[config.mk]
export PLATFORM = ihp-sg13g2
export DESIGN_NAME = dmem_port_flat
export DESIGN_NICKNAME = d
export VERILOG_FILES = /design/src/rtl/dmem_port_if.sv /design/src/rtl/dmem_port.sv /design/src/flat_wrapper.sv
export SDC_FILE = /design/constraint.sdc
export NUM_CORES = 1
export LEC_CHECK = 0
export ABC_AREA = 1
export BUFFER_PORTS_ARGS = -buffer_cell sg13g2_buf_2
export CAP_MARGIN = 20
export CORE_UTILIZATION = 37
export DETAILED_ROUTE_END_ITERATION = 8
export GPL_ROUTABILITY_DRIVEN = 0
export PLACE_DENSITY_LB_ADDON = 0.1
export SLEW_MARGIN = 10
export SYNTH_ARGS = -nofsm -noshare
export SYNTH_HDL_FRONTEND = slang
export SYNTH_SLANG_ARGS = --single-unit
[constraint.sdc]
create_clock -name clk -period 1.8 [get_ports clk]
set_clock_uncertainty 0.15 [all_clocks]
set_input_delay 0.36 -clock clk [delete_from_list [all_inputs] [get_ports clk]]
set_output_delay 0.36 -clock clk [all_outputs]
set_load 0.02 [all_outputs]
[src/rtl/dmem_port_if.sv]
// Data-memory port: shared op codes and widths,
// plus the req/ack bus between responder and memory.
package dmem_pkg;
  localparam int ADDR_W   = 32;
  localparam int WORD_W   = 32;
  localparam int MEM_OP_W = 4;

  localparam logic [MEM_OP_W-1:0] MEM_OP_NONE     = 4'd0;
  localparam logic [MEM_OP_W-1:0] MEM_OP_RD_BYTE  = 4'd1;
  localparam logic [MEM_OP_W-1:0] MEM_OP_RD_HALF  = 4'd2;
  localparam logic [MEM_OP_W-1:0] MEM_OP_RD_WORD  = 4'd3;
  localparam logic [MEM_OP_W-1:0] MEM_OP_RD_UBYTE = 4'd4;
  localparam logic [MEM_OP_W-1:0] MEM_OP_RD_UHALF = 4'd5;
  localparam logic [MEM_OP_W-1:0] MEM_OP_WR_BYTE  = 4'd6;
  localparam logic [MEM_OP_W-1:0] MEM_OP_WR_HALF  = 4'd7;
  localparam logic [MEM_OP_W-1:0] MEM_OP_WR_WORD  = 4'd8;
endpackage

interface dmem_port_if;
  import dmem_pkg::*;

  logic                o_bus_req;
  logic                o_bus_we;
  logic [ADDR_W-1:0]   o_bus_addr;
  logic [WORD_W/8-1:0] o_bus_be;
  logic [WORD_W-1:0]   o_bus_wdata;
  logic [WORD_W-1:0]   i_bus_rdata;
  logic                i_bus_ack;

  modport master (
    output o_bus_req, o_bus_we, o_bus_addr,
    output o_bus_be, o_bus_wdata,
    input  i_bus_rdata, i_bus_ack
  );

  modport slave (
    input  o_bus_req, o_bus_we, o_bus_addr,
    input  o_bus_be, o_bus_wdata,
    output i_bus_rdata, i_bus_ack
  );
endinterface

[src/rtl/dmem_port.sv]
// Memory-stage data port: issues one req/ack bus
// transaction per access and returns aligned load data.
module dmem_port
  import dmem_pkg::*;
#(
  parameter int TIMEOUT = 16,
  parameter int CNT_W   = 5
) (
  input  logic                clk,
  input  logic                clr_n,
  input  logic [MEM_OP_W-1:0] i_mem_op,
  input  logic [ADDR_W-1:0]   i_addr,
  input  logic [WORD_W-1:0]   i_wdata,
  output logic                o_stall,
  output logic [WORD_W-1:0]   o_rdata,
  output logic                o_misalign,
  output logic                o_bus_err,
  dmem_port_if.master         bus
);

  typedef enum logic [1:0] {
    S_IDLE,
    S_REQ,
    S_DONE
  } state_t;

  state_t state, state_n;

  logic [CNT_W-1:0]    cnt;
  logic [MEM_OP_W-1:0] op_q;
  logic [ADDR_W-1:0]   addr_q;
  logic [3:0]          be_q;
  logic [WORD_W-1:0]   wdata_q;
  logic [1:0]          lane_q;
  logic                we_q;

  logic is_rd, is_wr, sz_b, sz_h, sz_w;
  logic valid, mis, issue, ack_ok, tmo, tmo_hit;
  logic [3:0]        be_c;
  logic [WORD_W-1:0] wdata_c;
  logic [WORD_W-1:0] rdata_x;
  logic [7:0]        byte_x;
  logic [15:0]       half_x;

  // classify the incoming op by direction and size
  always_comb begin
    is_rd = 1'b0;
    is_wr = 1'b0;
    sz_b  = 1'b0;
    sz_h  = 1'b0;
    sz_w  = 1'b0;
    unique case (i_mem_op)
      MEM_OP_RD_BYTE,
      MEM_OP_RD_UBYTE: begin is_rd = 1'b1; sz_b = 1'b1; end
      MEM_OP_RD_HALF,
      MEM_OP_RD_UHALF: begin is_rd = 1'b1; sz_h = 1'b1; end
      MEM_OP_RD_WORD:  begin is_rd = 1'b1; sz_w = 1'b1; end
      MEM_OP_WR_BYTE:  begin is_wr = 1'b1; sz_b = 1'b1; end
      MEM_OP_WR_HALF:  begin is_wr = 1'b1; sz_h = 1'b1; end
      MEM_OP_WR_WORD:  begin is_wr = 1'b1; sz_w = 1'b1; end
      default: ;
    endcase
  end

  assign valid = is_rd | is_wr;
  assign mis   = (sz_h & i_addr[0])
               | (sz_w & (|i_addr[1:0]));

  // byte enables and lane-replicated store data
  always_comb begin
    be_c    = 4'b1111;
    wdata_c = i_wdata;
    unique case (1'b1)
      sz_b: begin
        be_c    = 4'b0001 << i_addr[1:0];
        wdata_c = {4{i_wdata[7:0]}};
      end
      sz_h: begin
        be_c    = i_addr[1] ? 4'b1100 : 4'b0011;
        wdata_c = {2{i_wdata[15:0]}};
      end
      default: ;
    endcase
  end

  assign tmo_hit = (TIMEOUT != 0)
                && (cnt == CNT_W'(TIMEOUT - 1));

  // next state; ack wins over a same-cycle timeout
  always_comb begin
    state_n = state;
    issue   = 1'b0;
    ack_ok  = 1'b0;
    tmo     = 1'b0;
    unique case (state)
      S_IDLE: begin
        if (valid && !mis) begin
          issue   = 1'b1;
          state_n = S_REQ;
        end
      end
      S_REQ: begin
        if (bus.i_bus_ack) begin
          ack_ok  = 1'b1;
          state_n = S_DONE;
        end else if (tmo_hit) begin
          tmo     = 1'b1;
          state_n = S_DONE;
        end
      end
      S_DONE:  state_n = S_IDLE;
      default: state_n = S_IDLE;
    endcase
  end

  assign o_stall    = issue | (state == S_REQ);
  assign o_misalign = (state == S_IDLE) & valid & mis;

  assign bus.o_bus_req   = (state == S_REQ);
  assign bus.o_bus_we    = we_q;
  assign bus.o_bus_addr  = addr_q;
  assign bus.o_bus_be    = be_q;
  assign bus.o_bus_wdata = wdata_q;

  // pick the addressed lane and extend it
  always_comb begin
    byte_x  = bus.i_bus_rdata[8*lane_q +: 8];
    half_x  = bus.i_bus_rdata[16*lane_q[1] +: 16];
    rdata_x = '0;
    unique case (op_q)
      MEM_OP_RD_BYTE:  rdata_x = {{24{byte_x[7]}}, byte_x};
      MEM_OP_RD_UBYTE: rdata_x = {24'b0, byte_x};
      MEM_OP_RD_HALF:  rdata_x = {{16{half_x[15]}}, half_x};
      MEM_OP_RD_UHALF: rdata_x = {16'b0, half_x};
      MEM_OP_RD_WORD:  rdata_x = bus.i_bus_rdata;
      default:         rdata_x = '0;
    endcase
  end

  // state register and ack-timeout counter
  always_ff @(posedge clk or negedge clr_n) begin
    if (!clr_n) begin
      state <= S_IDLE;
      cnt   <= '0;
    end else begin
      state <= state_n;
      if (issue)
        cnt <= '0;
      else if (state == S_REQ && !bus.i_bus_ack)
        cnt <= cnt + 1'b1;
    end
  end

  // latch the access so bus outputs stay stable
  always_ff @(posedge clk or negedge clr_n) begin
    if (!clr_n) begin
      op_q    <= MEM_OP_NONE;
      addr_q  <= '0;
      be_q    <= '0;
      wdata_q <= '0;
      lane_q  <= '0;
      we_q    <= 1'b0;
    end else if (issue) begin
      op_q    <= i_mem_op;
      addr_q  <= {i_addr[ADDR_W-1:2], 2'b00};
      be_q    <= be_c;
      wdata_q <= wdata_c;
      lane_q  <= i_addr[1:0];
      we_q    <= is_wr;
    end
  end

  // load result and error pulse
  always_ff @(posedge clk or negedge clr_n) begin
    if (!clr_n) begin
      o_rdata   <= '0;
      o_bus_err <= 1'b0;
    end else begin
      o_bus_err <= tmo;
      if (ack_ok)
        o_rdata <= rdata_x;
      else if (tmo || o_misalign)
        o_rdata <= '0;
    end
  end

endmodule

[src/flat_wrapper.sv]
// flat-port wrapper written by rule: the top's interface ports become plain ports
module dmem_port_flat import dmem_pkg::*;
#(
  parameter int TIMEOUT = 16,
  parameter int CNT_W   = 5
)
  (clk, clr_n, i_mem_op, i_addr, i_wdata, o_stall, o_rdata, o_misalign, o_bus_err, bus_o_bus_req, bus_o_bus_we, bus_o_bus_addr, bus_o_bus_be, bus_o_bus_wdata, bus_i_bus_rdata, bus_i_bus_ack);
  dmem_port_if bus_i ();
  input  logic clk;
  input  logic clr_n;
  input  logic [MEM_OP_W-1:0] i_mem_op;
  input  logic [ADDR_W-1:0] i_addr;
  input  logic [WORD_W-1:0] i_wdata;
  output logic o_stall;
  output logic [WORD_W-1:0] o_rdata;
  output logic o_misalign;
  output logic o_bus_err;
  output wire logic [$bits(bus_i.o_bus_req)-1:0] bus_o_bus_req;
  output wire logic [$bits(bus_i.o_bus_we)-1:0] bus_o_bus_we;
  output wire logic [$bits(bus_i.o_bus_addr)-1:0] bus_o_bus_addr;
  output wire logic [$bits(bus_i.o_bus_be)-1:0] bus_o_bus_be;
  output wire logic [$bits(bus_i.o_bus_wdata)-1:0] bus_o_bus_wdata;
  input wire logic [$bits(bus_i.i_bus_rdata)-1:0] bus_i_bus_rdata;
  input wire logic [$bits(bus_i.i_bus_ack)-1:0] bus_i_bus_ack;
  assign bus_o_bus_req = bus_i.o_bus_req;
  assign bus_o_bus_we = bus_i.o_bus_we;
  assign bus_o_bus_addr = bus_i.o_bus_addr;
  assign bus_o_bus_be = bus_i.o_bus_be;
  assign bus_o_bus_wdata = bus_i.o_bus_wdata;
  assign bus_i.i_bus_rdata = bus_i_bus_rdata;
  assign bus_i.i_bus_ack = bus_i_bus_ack;
  dmem_port #(.TIMEOUT(TIMEOUT), .CNT_W(CNT_W)) u_core (.clk(clk), .clr_n(clr_n), .i_mem_op(i_mem_op), .i_addr(i_addr), .i_wdata(i_wdata), .o_stall(o_stall), .o_rdata(o_rdata), .o_misalign(o_misalign), .o_bus_err(o_bus_err), .bus(bus_i));
endmodule
# Yosys cells after proc, flatten, opt, wreduce, memory -nomap -nowiden
# Index checks and enable logic that the tools add are counted.
# Widths: inputs -> output; s select.
[totals]
regBits = 113
input_bits = 103
output_inout_bits = 105
word_cells = 77
[classes]
addsub = 1
n_eq_ne = 17
n_shift = 3
mux = 24
bitwise = 7
reduce_logical = 15
[op_table]
columns = ["cell", "n"]
rows = [
  ["$pmux 32 s5", 1],
  ["$mux 32", 2],
  ["$pmux 32 s2", 1],
  ["$shiftx 32x6->16", 1],
  ["$shiftx 32x6->8", 1],
  ["$eq 4x3->1 const B", 6],
  ["$eq 4x2->1 const B", 4],
  ["$mux 1", 12],
  ["$mux 5", 2],
  ["$reduce_or 3->1", 3],
  ["$eq 4x1->1 const B", 2],
  ["$pmux 4 s2", 1],
  ["$mux 2", 3],
  ["$add 5x1->5 const B", 1],
  ["$eq 5x4->1 const B", 1],
  ["$reduce_or 5->1", 1],
  ["$and 1x1->1", 4],
  ["$eq 4x4->1 const B", 1],
  ["$mux 4", 1],
  ["$pmux 2 s2", 1],
  ["$reduce_bool 2->1", 2],
  ["$reduce_or 2->1", 2],
  ["$shl 1x2->4 const A", 1],
  ["$ne 3x1->1 const B", 1],
  ["other kinds (8)", 12],
]

# Depth between registers and ports, before layout
# Gate-level depths: netlist (run 1).
[logic_depth]
word_depth = 10
depth_mapped = 12
mapped_depth_nobuf = 12

# Worst setup path before layout (run 1)
# Ideal clock, no wire load.
[synth_timing]
kind = "input to output"
from = "input i_mem_op[1]"
to = "output o_stall"
arrival_time_ps = 1048
required_ps = 1290
slack_ps = 242
cell_stages = 10
n_path_buf = 2
path_cell_list = "inv_2 > nand4_1 > o21ai_1 > nand2_1 > nand2_2 > nor2b_2 > buf_8 > inv_4 > buf_8 > nand2_1"
[synth_via]
elab_chain_cells = 10
elab_cells_between_ends = 25
classes_between = "eq/ne (8); mux (6); bitwise (5); reduce/logical (6)"
[synth_lines]
columns = ["element", "line_no", "source"]
rows = [
  ["from (decl)", "flat_wrapper.sv:11", "input logic [MEM_OP_W-1:0] i_mem_op;"],
  ["$eq 4x2->1 (tied with other cells)", "dmem_port.sv:52", "unique case (i_mem_op)"],
  ["$reduce_or 3->1 (no source line) or $reduce_or 2->1 (tied branches)", "--", ""],
  ["$mux 1", "dmem_port.sv:52", ""],
  ["$and 1x1->1, on equally long branches", "dmem_port.sv:66, dmem_port.sv:67", ""],
  ["$or 1x1->1", "dmem_port.sv:67", "| (sz_w & (|i_addr[1:0]));"],
  ["$logic_not 1->1", "dmem_port.sv:97", "if (valid && !mis) begin"],
  ["$logic_and 1x1->1 (*)", "dmem_port.sv:97", ""],
  ["$mux 1 (*)", "dmem_port.sv:97", ""],
  ["$mux 1 (*)", "dmem_port.sv:95", "unique case (state)"],
  ["$or 1x1->1 (*)", "dmem_port.sv:116", "assign o_stall = issue | (state == S_REQ);"],
  ["to (decl)", "flat_wrapper.sv:14", "output logic o_stall;"],
]
# Every way passes the cells marked *; elsewhere a longest branch is shown, timed or not.

# Final worst setup path (run 1)
# Same ends and word-level chain as after synthesis.

==> report_table.html, run 1 <==
<table>
<tr><th>Metric</th><th>Value</th></tr>
<tr><th colspan="2">Outcome</th></tr>
<tr><td>Failing checks</td><td>max-fanout violations</td></tr>
<tr><td>Result of the run</td><td>finished with violations</td></tr>
<tr><th colspan="2">Power</th></tr>
<tr><td>Power share of the sequential group</td><td>around 43%</td></tr>
<tr><td>Clk network pwr share</td><td>about 31%</td></tr>
<tr><td>Post-layout power</td><td>approximately 12 mW</td></tr>
<tr><td>Internal power consumption</td><td>8.74 mW</td></tr>
<tr><td>Fraction of power consumed by combinational cells</td><td>a little over a quarter</td></tr>
<tr><td>Sw Pwr</td><td>between 3 and 4 mW</td></tr>
<tr><td>Max VDD drop</td><td>slightly below 70,000 uV</td></tr>
<tr><td>Leak pwr</td><td>1000 nW</td></tr>
<tr><td>Fraction of power spent switching nets</td><td>27.6%</td></tr>
<tr><td>Pwr Density</td><td>about 820 nW/um^2</td></tr>
<tr><th colspan="2">Clock network</th></tr>
<tr><td>H-tree depth reported by CTS</td><td>5</td></tr>
<tr><td>Insertion delay to the later sink of the worst-skew pair</td><td>0.36 ns</td></tr>
<tr><td>Cts bufs inserted</td><td>49</td></tr>
<tr><td>Clock tree from TritonCTS</td><td>done</td></tr>
<tr><td>Root buffer selected by CTS</td><td>buf_8</td></tr>
<tr><td>Largest buffer count on any clock path</td><td>3</td></tr>
<tr><td>Clock-pin slew of the registers on the worst-case setup and hold paths</td><td>0.02 ns</td></tr>
<tr><td>Clock net sink count</td><td>~110</td></tr>
<tr><th colspan="2">Route</th></tr>
<tr><td>Drt wl/cell</td><td>between 20 and 30 um</td></tr>
<tr><td>Remaining routing DRC violations</td><td>0</td></tr>
<tr><td>Count of vias placed by the detailed router</td><td>5,576</td></tr>
<tr><td>Wire length after detailed routing</td><td>approximately 27,000 um</td></tr>
<tr><td>Detailed router's first-iteration violation count</td><td>~250</td></tr>
<tr><td>Number of nets with antenna violations after detailed routing</td><td>0</td></tr>
<tr><td>Post-detailed-route via-to-cell ratio</td><td>roughly 5.3</td></tr>
<tr><td>Detailed Routing Iterations Pass 1</td><td>6</td></tr>
<tr><th colspan="2">Timing</th></tr>
<tr><td>Hold Slack</td><td>0.0235 ns</td></tr>
<tr><td>Time the final worst path needs with I/O delays and setup</td><td>around 1.7 ns</td></tr>
<tr><td>Setup repair after global routing missed its margin</td><td>false</td></tr>
<tr><td>Relative max-transition margin</td><td>between 80% and 90%</td></tr>
<tr><td>Portion of the clock cycle consumed by the worst path in the final layout</td><td>92.0%</td></tr>
<tr><td>Max-slew violation total from the final report</td><td>0</td></tr>
<tr><td>Transition at the pin with the smallest max-transition slack</td><td>about 0.32 ns</td></tr>
<tr><td>Number of max-fanout violations in the final report</td><td>1</td></tr>
<tr><td>Slack of the critical path</td><td>between 0.1 and 0.15 ns</td></tr>
<tr><td>Final setup vio count</td><td>0</td></tr>
<tr><td>Summed negative setup slack over all endpoints</td><td>0 ns</td></tr>
<tr><td>Final Hold Viols</td><td>0</td></tr>
<tr><td>Maximum operating frequency</td><td>approximately 600 MHz</td></tr>
<tr><th colspan="2">Synth</th></tr>
<tr><td>Count of synthesis-stage warnings from yosys</td><td>1</td></tr>
<tr><td>Cell type with the highest aggregate area in the netlist</td><td>dfrbpq_1</td></tr>
<tr><td>Register area share after synthesis</td><td>50.8%</td></tr>
<tr><td>Number of library cell types mapped by synthesis</td><td>26</td></tr>
<tr><td>Syn avg cell area</td><td>15.4 sq um</td></tr>
<tr><td>Area of the mapped netlist</td><td>10,900 sq um</td></tr>
<tr><td>Syn Inst Count</td><td>approximately 700</td></tr>
<tr><td>Area contributors post-synth</td><td>dfrbpq_1 (51%), nand2_1 (14%), nand3_1 (4.9%)</td></tr>
<tr><td>Synthesized flop and latch total</td><td>113</td></tr>
<tr><td>Share of the synthesized area in the top cell type</td><td>50.8%</td></tr>
<tr><th colspan="2">Cells and area</th></tr>
<tr><td>Final core utilization</td><td>50.3%</td></tr>
<tr><td>Fraction of final layout cells with drive strength greater than 1</td><td>roughly 28%</td></tr>
<tr><td>Net count of the finished layout</td><td>1,147</td></tr>
<tr><td>Final std cell area, no fill</td><td>14,700 sq um</td></tr>
<tr><td>Filler cell count</td><td>approximately 1,800</td></tr>
<tr><td>Synthesis-to-finish area growth</td><td>34.5%</td></tr>
<tr><td>Non-filler cells in the finished layout</td><td>about 1,100</td></tr>
<tr><td>Antenna diode instance count</td><td>0</td></tr>
<tr><th colspan="2">Worst setup path</th></tr>
<tr><td>Type of destination of the critical path</td><td>output pin</td></tr>
<tr><td>CP arrival</td><td>about 1.2 ns</td></tr>
<tr><td>Crit Path Class</td><td>in2out</td></tr>
<tr><td>CP Launch Type</td><td>input pin</td></tr>
<tr><td>Critical R2R Capture</td><td>u_core.o_rdata[31]</td></tr>
<tr><td>Number of cells on the worst reg-to-reg path</td><td>10</td></tr>
<tr><td>Reg2Reg Setup Slack</td><td>0.30 ns</td></tr>
<tr><td>Crit Reg-Reg Startpoint</td><td>u_core.state[0]</td></tr>
<tr><td>Worst path required time</td><td>~1.3 ns</td></tr>
<tr><td>Max Fanout on Critical Path</td><td>7</td></tr>
<tr><th colspan="2">Global routing</th></tr>
<tr><td>Largest net degree at the start of global routing</td><td>17</td></tr>
<tr><td>Remaining global-route overflow</td><td>0</td></tr>
<tr><td>Aggregate global-route resource usage</td><td>roughly 8.5%</td></tr>
<tr><td>Number of antenna violations at the first check in global routing</td><td>0</td></tr>
<tr><td>Vias in the first global route</td><td>6,058</td></tr>
<tr><td>Wire length of the first global-routing pass</td><td>41,200 um</td></tr>
<tr><th colspan="2">Worst hold path</th></tr>
<tr><td>Worst Hold Path EP</td><td>u_core.bus.o_bus_addr[10]</td></tr>
<tr><td>Cell depth of the worst min-delay path</td><td>3</td></tr>
<tr><td>Class of the most critical hold timing path</td><td>in2reg</td></tr>
<tr><td>Startpoint of the lowest-slack hold path</td><td>i_addr[10]</td></tr>
<tr><th colspan="2">Placement</th></tr>
<tr><td>Final HPWL from detailed placement</td><td>around 22,000 um</td></tr>
<tr><td>Cell total after placement</td><td>967</td></tr>
<tr><td>Worst setup timing slack at the placement stage</td><td>0.0194 ns</td></tr>
<tr><td>Port buffer count</td><td>about 200</td></tr>
<tr><td>Post-DP Area</td><td>12,600 sq um</td></tr>
<tr><th colspan="2">Floorplan</th></tr>
<tr><td>Starting Density</td><td>37.4%</td></tr>
<tr><td>Die footprint</td><td>approximately 43,000 sq um</td></tr>
<tr><td>Num tapcells</td><td>0</td></tr>
<tr><td>Die Ht</td><td>a little over 200 um</td></tr>
<tr><td>Area of the placeable core</td><td>approximately 29,000 sq um</td></tr>
<tr><td>Die X-Extent</td><td>~210 um</td></tr>
<tr><td>Number of standard-cell rows in the floorplan</td><td>45</td></tr>
<tr><td>Count of boundary I/O pins</td><td>about 210</td></tr>
<tr><th colspan="2">Flow run</th></tr>
<tr><td>Max_cap viols</td><td>0</td></tr>
</table>
cell usage after synthesis:
| cell type | count |
|---|---|
| inv_1 | 68 |
| o21ai_1 | 57 |
| a22oi_1 | 8 |
| nor2b_2 | 1 |
| and2_1 | 7 |
| dfrbpq_1 | 113 |
| nor2_1 | 38 |
| nand3_1 | 59 |
| nor2_2 | 5 |
| buf_16 | 10 |
| nor3_2 | 4 |
| buf_2 | 7 |
| mux2_1 | 8 |
| buf_1 | 7 |
| buf_8 | 9 |
| inv_4 | 3 |
| a21oi_1 | 37 |
| nand2_1 | 217 |
| nand4_1 | 2 |
| buf_4 | 8 |
| a21oi_2 | 2 |
| tielo | 1 |
| or2_1 | 1 |
| nand2_2 | 7 |
| inv_2 | 4 |
| nor2b_1 | 25 |
worst max-delay path by stage:
| stage | startpoint | endpoint | slack (ns) |
|---|---|---|---|
| final | i_mem_op[1] | o_stall | 0.14 |
| after global routing | i_mem_op[1] | o_stall | 0.04 |
| after CTS | u_core.state[1] | o_stall | 0.09 |
| after detailed placement | i_mem_op[1] | u_core.bus.o_bus_wdata[23] | 0.02 |
| after global placement | i_mem_op[1] | u_core.bus.o_bus_addr[19] | 0.06 |
| after floorplan | i_mem_op[1] | o_stall | 0.24 |
cells by family (layout without fill, tap and decap cells):
group | Yosys count | count (layout) | share of synthesized area, %
AO/OA/AOI/OAI | 104 | 104 | 8.89
buffers and inverters | 116 | 464 | 12.2
flip-flops | 113 | 113 | 50.8
multiplexers | 8 | 8 | 1.33
other | 1 | 2 | 0.0666
AND/OR/NAND/NOR | 366 | 366 | 26.7
registers in the layout, indices dropped and copies added (netlist names):
register,count
u_core.lane_q,2
u_core.bus.o_bus_wdata,32
u_core.o_rdata,32
u_core.bus.o_bus_we,1
u_core.bus.o_bus_addr,30
u_core.bus.o_bus_be,4
u_core.op_q,4
u_core.state,2
u_core.cnt,5
u_core.o_bus_err,1
critical path, cell delays in order:
cell and delay, ns:
buf_2 0.08, inv_2 0.05, nand4_1 0.18, o21ai_1 0.08
nand2_1 0.08, nand2_2 0.05, nor2b_2 0.05, inv_4 0.05
nand2_1 0.05, buf_2 0.11
cells in the final DEF, fill, tap and decap left out:
master / instances
buf_2: 216
buf_8: 36
inv_2: 4
a21oi_2: 2
and2_1: 7
nand3_1: 59
or2_1: 1
buf_4: 3
buf_1: 77
nor2_2: 6
a21oi_1: 37
nand2_2: 7
nor3_2: 4
nor2b_1: 25
tielo: 2
o21ai_1: 57
dlygate4sd3_1: 26
mux2_1: 8
nand2_1: 217
nor2b_2: 1
a22oi_1: 8
inv_4: 3
nand4_1: 2
nor2_1: 37
dfrbpq_1: 113
buf_16: 16
inv_1: 83
metal layers:
layer | up-vias | routed length (um) | global-route usage (%)
Metal5 | - | 0 | 0
Metal4 | 0 | 314 | 0.0624
Metal3 | 56 | 12300 | 13.7
Metal2 | 2501 | 14600 | 21.0
Metal1 | 3019 | - | -
power by group through the flow:
| stage | Combinational, mW | Sequential (mW) | Clock (mW) |
|---|---|---|---|
| final | 3.17 | 5.23 | 3.68 |
| after global placement | 3.12 | 5.24 | 0 |
| after detailed placement | 3.18 | 5.24 | 0 |
| after floorplan | 1.64 | 5.67 | 0 |
| after global routing | 3.50 | 5.31 | 3.88 |
| after CTS | 3.21 | 5.24 | 3.73 |
timing repair:
item                                   CTS  global route
setup buffers                            0             0
setup endpoints to repair                0             1
endpoints found under the hold margin   25             1
hold buffers                            25             1
gates resized for setup                  0             1
final cells by class:
| class | instances | area (sq um) | area share (%) |
|---|---|---|---|
| Sequential cell | 113 | 5540 | 37.8 |
| Multi-Input combinational cell | 478 | 4030 | 27.5 |
| Tie cell | 2 | 14.5 | 0.0990 |
| Timing Repair Buffer | 325 | 3060 | 20.9 |
| Clock inverter | 15 | 81.6 | 0.557 |
| Clock buffer | 49 | 1500 | 10.3 |
| Inverter | 75 | 432 | 2.95 |
No activity file was read; power rests on OpenSTA's default activity.
==> run 2, diff against run 1 <==
CORE_UTILIZATION = 40   (was 37)
==> run 2 against run 1 <==
  * The run still ends with max-fanout violations unresolved
  * First-iteration DRC count is 1.2% higher
  * Count of clock-buffer cells in the layout is the same
  * Non-clock buffer count down 16
  * Clock power about the same
  * Critical path type unchanged
==> report_table.html, run 2 (synthesis results as in run 1) <==
<table>
<tr><th>Metric</th><th>Value</th></tr>
<tr><th colspan="2">Floorplan</th></tr>
<tr><td>Die X-Extent</td><td>between 200 and 250 um</td></tr>
<tr><td>Num tapcells</td><td>0</td></tr>
<tr><td>Die footprint</td><td>40,000 sq um</td></tr>
<tr><td>Number of standard-cell rows in the floorplan</td><td>43</td></tr>
<tr><td>Area of the placeable core</td><td>around 27,000 sq um</td></tr>
<tr><td>Starting Density</td><td>slightly above 40%</td></tr>
<tr><td>Count of boundary I/O pins</td><td>208</td></tr>
<tr><td>Die Ht</td><td>200 um</td></tr>
<tr><th colspan="2">Placement</th></tr>
<tr><td>Final HPWL from detailed placement</td><td>about 21,000 um</td></tr>
<tr><td>Port buffer count</td><td>just over 200</td></tr>
<tr><td>Worst setup timing slack at the placement stage</td><td>~0.013 ns</td></tr>
<tr><th colspan="2">Timing</th></tr>
<tr><td>Relative max-transition margin</td><td>a little under nine tenths</td></tr>
<tr><td>Maximum operating frequency</td><td>587 MHz</td></tr>
<tr><td>Summed negative setup slack over all endpoints</td><td>0 ns</td></tr>
<tr><td>Portion of the clock cycle consumed by the worst path in the final layout</td><td>94.7%</td></tr>
<tr><td>Hold Slack</td><td>0.0208 ns</td></tr>
<tr><td>Number of max-fanout violations in the final report</td><td>1</td></tr>
<tr><td>Final Hold Viols</td><td>0</td></tr>
<tr><td>Time the final worst path needs with I/O delays and setup</td><td>roughly 1.7 ns</td></tr>
<tr><td>Transition at the pin with the smallest max-transition slack</td><td>0.357 ns</td></tr>
<tr><td>Max-slew violation total from the final report</td><td>0</td></tr>
<tr><td>Slack of the critical path</td><td>~0.096 ns</td></tr>
<tr><td>Final setup vio count</td><td>0</td></tr>
<tr><td>Setup repair after global routing missed its margin</td><td>false</td></tr>
<tr><th colspan="2">Power</th></tr>
<tr><td>Max VDD drop</td><td>about 24,000 uV</td></tr>
<tr><td>Leak pwr</td><td>approximately 870 nW</td></tr>
<tr><td>Post-layout power</td><td>approximately 12 mW</td></tr>
<tr><td>Pwr Density</td><td>around 830 nW/um^2</td></tr>
<tr><th colspan="2">Worst setup path</th></tr>
<tr><td>Type of destination of the critical path</td><td>output pin</td></tr>
<tr><td>CP arrival</td><td>approximately 1.2 ns</td></tr>
<tr><td>Max Fanout on Critical Path</td><td>7</td></tr>
<tr><td>CP Launch Type</td><td>input pin</td></tr>
<tr><td>Worst path required time</td><td>roughly 1.3 ns</td></tr>
<tr><td>Crit Path Class</td><td>in2out</td></tr>
<tr><th colspan="2">Route</th></tr>
<tr><td>Detailed router's first-iteration violation count</td><td>254</td></tr>
<tr><td>Wire length after detailed routing</td><td>roughly 26,000 um</td></tr>
<tr><td>Remaining routing DRC violations</td><td>0</td></tr>
<tr><td>Number of nets with antenna violations after detailed routing</td><td>0</td></tr>
<tr><td>Drt wl/cell</td><td>25.0 um</td></tr>
<tr><td>Post-detailed-route via-to-cell ratio</td><td>between 5 and 6</td></tr>
<tr><td>Count of vias placed by the detailed router</td><td>5,547</td></tr>
<tr><td>Detailed Routing Iterations Pass 1</td><td>5</td></tr>
<tr><th colspan="2">Cells and area</th></tr>
<tr><td>Final core utilization</td><td>about 54%</td></tr>
<tr><td>Sequential cell area in the final layout</td><td>5540 sq um</td></tr>
<tr><td>Fraction of final layout cells with drive strength greater than 1</td><td>about 28%</td></tr>
<tr><td>Most common cell after layout, fill and taps aside</td><td>nand2_1</td></tr>
<tr><td>Synthesis-to-finish area growth</td><td>32.5%</td></tr>
<tr><td>Footprint of the multi-input gates</td><td>4040 sq um</td></tr>
<tr><td>Commonest cells after routing, fill and taps aside</td><td>nand2_1 (216), buf_2 (213), dfrbpq_1 (113), inv_1 (83), buf_1 (75)</td></tr>
<tr><td>Antenna diode instance count</td><td>0</td></tr>
<tr><td>Filler cell count</td><td>1,563</td></tr>
<tr><td>Net count of the finished layout</td><td>1,131</td></tr>
<tr><th colspan="2">Worst hold path</th></tr>
<tr><td>Class of the most critical hold timing path</td><td>in2reg</td></tr>
<tr><th colspan="2">Clock network</th></tr>
<tr><td>Largest buffer count on any clock path</td><td>3</td></tr>
<tr><td>Clock-pin slew of the registers on the worst-case setup and hold paths</td><td>0.02 ns</td></tr>
<tr><td>Clock tree from TritonCTS</td><td>done</td></tr>
<tr><td>H-tree depth reported by CTS</td><td>5</td></tr>
<tr><td>Cts bufs inserted</td><td>around 50</td></tr>
<tr><td>Insertion delay to the later sink of the worst-skew pair</td><td>about 0.36 ns</td></tr>
<tr><td>Clock net sink count</td><td>between 100 and 150</td></tr>
<tr><td>Root buffer selected by CTS</td><td>buf_8</td></tr>
<tr><th colspan="2">Global routing</th></tr>
<tr><td>Largest net degree at the start of global routing</td><td>17</td></tr>
<tr><td>Number of antenna violations at the first check in global routing</td><td>0</td></tr>
<tr><td>Aggregate global-route resource usage</td><td>approximately 8.6%</td></tr>
<tr><td>Vias in the first global route</td><td>just under 6,000</td></tr>
<tr><td>Remaining global-route overflow</td><td>0</td></tr>
<tr><td>Wire length of the first global-routing pass</td><td>39,500 um</td></tr>
<tr><th colspan="2">Outcome</th></tr>
<tr><td>Result of the run</td><td>finished with violations</td></tr>
<tr><td>Failing checks</td><td>max-fanout violations</td></tr>
<tr><th colspan="2">Flow run</th></tr>
<tr><td>Max_cap viols</td><td>0</td></tr>
</table>
run 2: changes by cell type in the layout (fill, tap and decap cells not counted), sizes merged:
cell	previous run	this run
buf	348	339
dlygate4sd3	26	19
run 2: per-stage QoR:
stage / cell area [sq um] / cells
floorplan: 10900 / 709
global placement: 12500 / 955
detailed placement: 12500 / 955
CTS: 14400 / 1036
global route: 14400 / 1041
finish: 14400 / 1041
run 2: report_power, final:
part | switching [mW] | internal, mW
Sequential | 0.391 | 4.84
Combinational | 1.89 | 1.22
Clock | 1.02 | 2.65
run 2: path summary, 6_finish.rpt:
| kind | from | to | slack, ns | depth (start not counted) |
|---|---|---|---|---|
| max | i_mem_op[2] | o_stall | 0.1 | 11 |
| min | i_addr[11] | u_core.bus.o_bus_addr[11] | 0.02 | 3 |
| max reg2reg | u_core.state[0] | u_core.o_rdata[1] | 0.34 | 9 |
| min reg2reg | u_core.bus.o_bus_wdata[0] | u_core.bus.o_bus_wdata[0] | 0.14 | 2 |
| max in group asynchronous | clr_n | u_core.o_rdata[29] | 0.98 | 3 |
| min in group asynchronous | clr_n | u_core.o_rdata[10] | 0.21 | 2 |
run 2: timing repair:
| action | in CTS | in global routing |
|---|---|---|
| endpoints found under the hold margin | 17 | 2 |
| setup buffers | 0 | 3 |
| hold buffers | 17 | 2 |
| gates resized for setup | 0 | 2 |
| endpoints found under the setup margin | 0 | 2 |
run 2: cell type report:
class,count,share of cell area [%]
Multi-Input combinational cell,478,28.0
Sequential cell,113,38.3
Clock buffer,49,10.4
Clock inverter,15,0.565
Inverter,75,2.99
Tie cell,2,0.101
Timing Repair Buffer,309,19.6
run 2: worst max-delay path, cell delays in order:
cell	delay (ns)
buf_2	0.07
inv_4	0.04
nand4_1	0.14
buf_1	0.11
o21ai_1	0.05
nand2_1	0.08
nand2_2	0.06
nor2b_2	0.06
inv_4	0.05
nand2_2	0.06
buf_2	0.11
run 2: metal layers:
layer	routed length [um]	part of all wire, %	up-vias	GRT usage [%]
Metal5	28	0.11	-	0
Metal2	13600	52	2492	20.8
Metal4	418	1.6	4	0.0996
Metal3	12000	46	65	14.3
Metal1	-	-	2986	-
==> run 3, diff against run 2 <==
CORE_ASPECT_RATIO = 1.5   (was unset)
CTS_CLUSTER_SIZE = 5   (was unset)
==> run 3 against run 2 <==
  * The run still ends with max-fanout violations unresolved
  * Combinational power rose by 4%
  * Clock power barely moved
  * Routed wire length grew 1.4%
  * Cell count increased by 0.29%
  * Design area is 0.72% higher
  * Global-route usage up 0.15 points
  * Non-clock buffer count increased by 3
  * Sequential share of layout area decreased by 0.27 points
  * Register-to-register slack about the same
  * Sequential power about the same
  * Worst setup slack improved by 0.011 ns
  * Worst hold slack worse by 0.0014 ns
==> report_table.html, run 3 (synthesis results as in run 1) <==
<table>
<tr><th>Metric</th><th>Value</th></tr>
<tr><th colspan="2">Outcome</th></tr>
<tr><td>Result of the run</td><td>finished with violations</td></tr>
<tr><td>Failing checks</td><td>max-fanout violations</td></tr>
<tr><th colspan="2">Timing</th></tr>
<tr><td>Relative max-transition margin</td><td>between 80% and 90%</td></tr>
<tr><td>Setup repair after global routing missed its margin</td><td>false</td></tr>
<tr><td>Slack of the critical path</td><td>between 0.1 and 0.15 ns</td></tr>
<tr><td>Number of max-fanout violations in the final report</td><td>1</td></tr>
<tr><td>Final Hold Viols</td><td>0</td></tr>
<tr><td>Summed negative setup slack over all endpoints</td><td>0 ns</td></tr>
<tr><td>Max-slew violation total from the final report</td><td>0</td></tr>
<tr><td>Hold Slack</td><td>0.0194 ns</td></tr>
<tr><td>Maximum operating frequency</td><td>approximately 590 MHz</td></tr>
<tr><td>Final setup vio count</td><td>0</td></tr>
<tr><td>Portion of the clock cycle consumed by the worst path in the final layout</td><td>~94%</td></tr>
<tr><td>Time the final worst path needs with I/O delays and setup</td><td>between 1.5 and 2 ns</td></tr>
<tr><td>Transition at the pin with the smallest max-transition slack</td><td>slightly above 0.3 ns</td></tr>
<tr><th colspan="2">Clock network</th></tr>
<tr><td>Cts bufs inserted</td><td>49</td></tr>
<tr><td>Clock tree from TritonCTS</td><td>done</td></tr>
<tr><td>Largest buffer count on any clock path</td><td>3</td></tr>
<tr><td>Clock net sink count</td><td>around 110</td></tr>
<tr><td>Insertion delay to the later sink of the worst-skew pair</td><td>~0.36 ns</td></tr>
<tr><td>Number of setup buffers added after CTS</td><td>0</td></tr>
<tr><td>Clock-pin slew of the registers on the worst-case setup and hold paths</td><td>about 0.02 ns</td></tr>
<tr><td>Root buffer selected by CTS</td><td>buf_8</td></tr>
<tr><td>H-tree depth reported by CTS</td><td>5</td></tr>
<tr><th colspan="2">Worst setup path</th></tr>
<tr><td>Crit Reg-Reg Startpoint</td><td>u_core.lane_q[1]</td></tr>
<tr><td>Type of destination of the critical path</td><td>output pin</td></tr>
<tr><td>Reg2Reg Setup Slack</td><td>0.34 ns</td></tr>
<tr><td>Max Fanout on Critical Path</td><td>7</td></tr>
<tr><td>CP Launch Type</td><td>input pin</td></tr>
<tr><td>CP arrival</td><td>roughly 1.2 ns</td></tr>
<tr><td>Critical R2R Capture</td><td>u_core.o_rdata[9]</td></tr>
<tr><td>Number of cells on the worst reg-to-reg path</td><td>7</td></tr>
<tr><td>Worst path required time</td><td>around 1.3 ns</td></tr>
<tr><td>Max stage delay on crit path</td><td>about 0.19 ns</td></tr>
<tr><td>Cells along the critical path</td><td>buf_2 -&gt; inv_4 -&gt; nand4_1 -&gt; a21oi_1 -&gt; nor2b_2 -&gt; inv_4 -&gt; nand2_1 -&gt; buf_2</td></tr>
<tr><td>Critical path buffers and inverters</td><td>4</td></tr>
<tr><td>Worst path top cell family by delay</td><td>simple AND/OR/NAND/NOR gates</td></tr>
<tr><td>Crit path max-delay cell type</td><td>nand4_1</td></tr>
<tr><td>Crit Path Class</td><td>in2out</td></tr>
<tr><th colspan="2">Cells and area</th></tr>
<tr><td>Final core utilization</td><td>~54%</td></tr>
<tr><td>Antenna diode instance count</td><td>0</td></tr>
<tr><td>Footprint of the multi-input gates</td><td>about 4000 sq um</td></tr>
<tr><td>Commonest cells after routing, fill and taps aside</td><td>nand2_1 (217), buf_2 (213), dfrbpq_1 (113), inv_1 (83), buf_1 (73)</td></tr>
<tr><td>Synthesis-to-finish area growth</td><td>33.4%</td></tr>
<tr><td>Filler cell count</td><td>1,581</td></tr>
<tr><td>Non-filler cells in the finished layout</td><td>about 1,000</td></tr>
<tr><td>Most common cell after layout, fill and taps aside</td><td>nand2_1</td></tr>
<tr><td>Net count of the finished layout</td><td>1,134</td></tr>
<tr><td>Sequential cell area in the final layout</td><td>5540 sq um</td></tr>
<tr><td>Fraction of final layout cells with drive strength greater than 1</td><td>28.6%</td></tr>
<tr><td>Final std cell area, no fill</td><td>between 10,000 and 15,000 sq um</td></tr>
<tr><th colspan="2">Worst hold path</th></tr>
<tr><td>Worst Hold Path EP</td><td>u_core.bus.o_bus_addr[9]</td></tr>
<tr><td>Startpoint of the lowest-slack hold path</td><td>i_addr[9]</td></tr>
<tr><td>Cell depth of the worst min-delay path</td><td>3</td></tr>
<tr><td>Class of the most critical hold timing path</td><td>in2reg</td></tr>
<tr><th colspan="2">Floorplan</th></tr>
<tr><td>Die Ht</td><td>roughly 240 um</td></tr>
<tr><td>Num tapcells</td><td>0</td></tr>
<tr><td>Die X-Extent</td><td>between 150 and 200 um</td></tr>
<tr><td>Count of boundary I/O pins</td><td>208</td></tr>
<tr><td>Die footprint</td><td>40,300 sq um</td></tr>
<tr><td>Number of standard-cell rows in the floorplan</td><td>between 50 and 60</td></tr>
<tr><td>Area of the placeable core</td><td>26,900 sq um</td></tr>
<tr><td>Starting Density</td><td>between 40% and 50%</td></tr>
<tr><th colspan="2">Route</th></tr>
<tr><td>Wire length after detailed routing</td><td>26,400 um</td></tr>
<tr><td>Detailed Routing Iterations Pass 1</td><td>4</td></tr>
<tr><td>Count of vias placed by the detailed router</td><td>approximately 5,500</td></tr>
<tr><td>Drt wl/cell</td><td>around 25 um</td></tr>
<tr><td>Number of nets with antenna violations after detailed routing</td><td>0</td></tr>
<tr><td>Detailed router's first-iteration violation count</td><td>about 280</td></tr>
<tr><td>Post-detailed-route via-to-cell ratio</td><td>around 5.3</td></tr>
<tr><td>Remaining routing DRC violations</td><td>0</td></tr>
<tr><th colspan="2">Global routing</th></tr>
<tr><td>Largest net degree at the start of global routing</td><td>17</td></tr>
<tr><td>Aggregate global-route resource usage</td><td>around 8.8%</td></tr>
<tr><td>Wire length of the first global-routing pass</td><td>39,500 um</td></tr>
<tr><td>Vias in the first global route</td><td>~5,800</td></tr>
<tr><td>Number of antenna violations at the first check in global routing</td><td>0</td></tr>
<tr><td>Remaining global-route overflow</td><td>0</td></tr>
<tr><th colspan="2">Power</th></tr>
<tr><td>Post-layout power</td><td>between 10 and 15 mW</td></tr>
<tr><td>Max VDD drop</td><td>about 12,000 uV</td></tr>
<tr><td>Pwr Density</td><td>~830 nW/um^2</td></tr>
<tr><td>Leak pwr</td><td>~870 nW</td></tr>
<tr><th colspan="2">Placement</th></tr>
<tr><td>Final HPWL from detailed placement</td><td>21,400 um</td></tr>
<tr><td>Cell total after placement</td><td>around 960</td></tr>
<tr><td>Worst setup timing slack at the placement stage</td><td>between 0.008 and 0.009 ns</td></tr>
<tr><td>Post-DP Area</td><td>about 13,000 sq um</td></tr>
<tr><td>Port buffer count</td><td>around 210</td></tr>
<tr><th colspan="2">Flow run</th></tr>
<tr><td>Max_cap viols</td><td>0</td></tr>
</table>
run 3: worst reg2reg max path: cells and delay by family, from the launching register on:
family / cells / stage delay (ns)
AO/OA/AOI/OAI: 1 / 0.08
buffers and inverters: 1 / 0.19
flip-flops: 1 / 0.26
multiplexers: 1 / 0.24
AND/OR/NAND/NOR: 4 / 0.42
run 3: routing by layer:
metal	vias to the layer above	track usage (%)	wire, um
Metal1	2995	-	-
Metal2	2469	23.0	14700
Metal3	68	13.2	11300
Metal4	0	0.113	345
Metal5	-	0	0
run 3: timing repair:
item,CTS,global route
endpoints found under the hold margin,13,3
gates resized for setup,0,1
endpoints found under the setup margin,0,1
hold buffers,13,3
run 3: cell type report:
| cell class | count | area share [%] |
|---|---|---|
| clock buffers | 49 | 10.3 |
| clock inverters | 15 | 0.561 |
| inverters | 75 | 2.97 |
| multi-input cells | 478 | 27.7 |
| flip-flops and latches | 113 | 38.1 |
| tie cells | 2 | 0.0998 |
| repair buffers | 312 | 20.2 |
run 3: worst max path at each step:
stage	start	cells past startpoint	endpoint
2_1_floorplan	i_mem_op[1]	10	o_stall
4_1_cts	u_core.state[1]	7	o_stall
3_5_place_dp	i_mem_op[0]	9	u_core.bus.o_bus_wdata[19]
6_report	i_mem_op[0]	8	o_stall
5_1_grt	i_mem_op[0]	8	o_stall
3_3_place_gp	i_mem_op[0]	9	u_core.bus.o_bus_wdata[19]
run 3: report_power, final:
part	internal [mW]	total [mW]	switching [mW]
Sequential	4.84	5.22	0.382
Clock	2.65	3.68	1.03
Combinational	1.29	3.22	1.92
Total	8.78	12.1	3.33
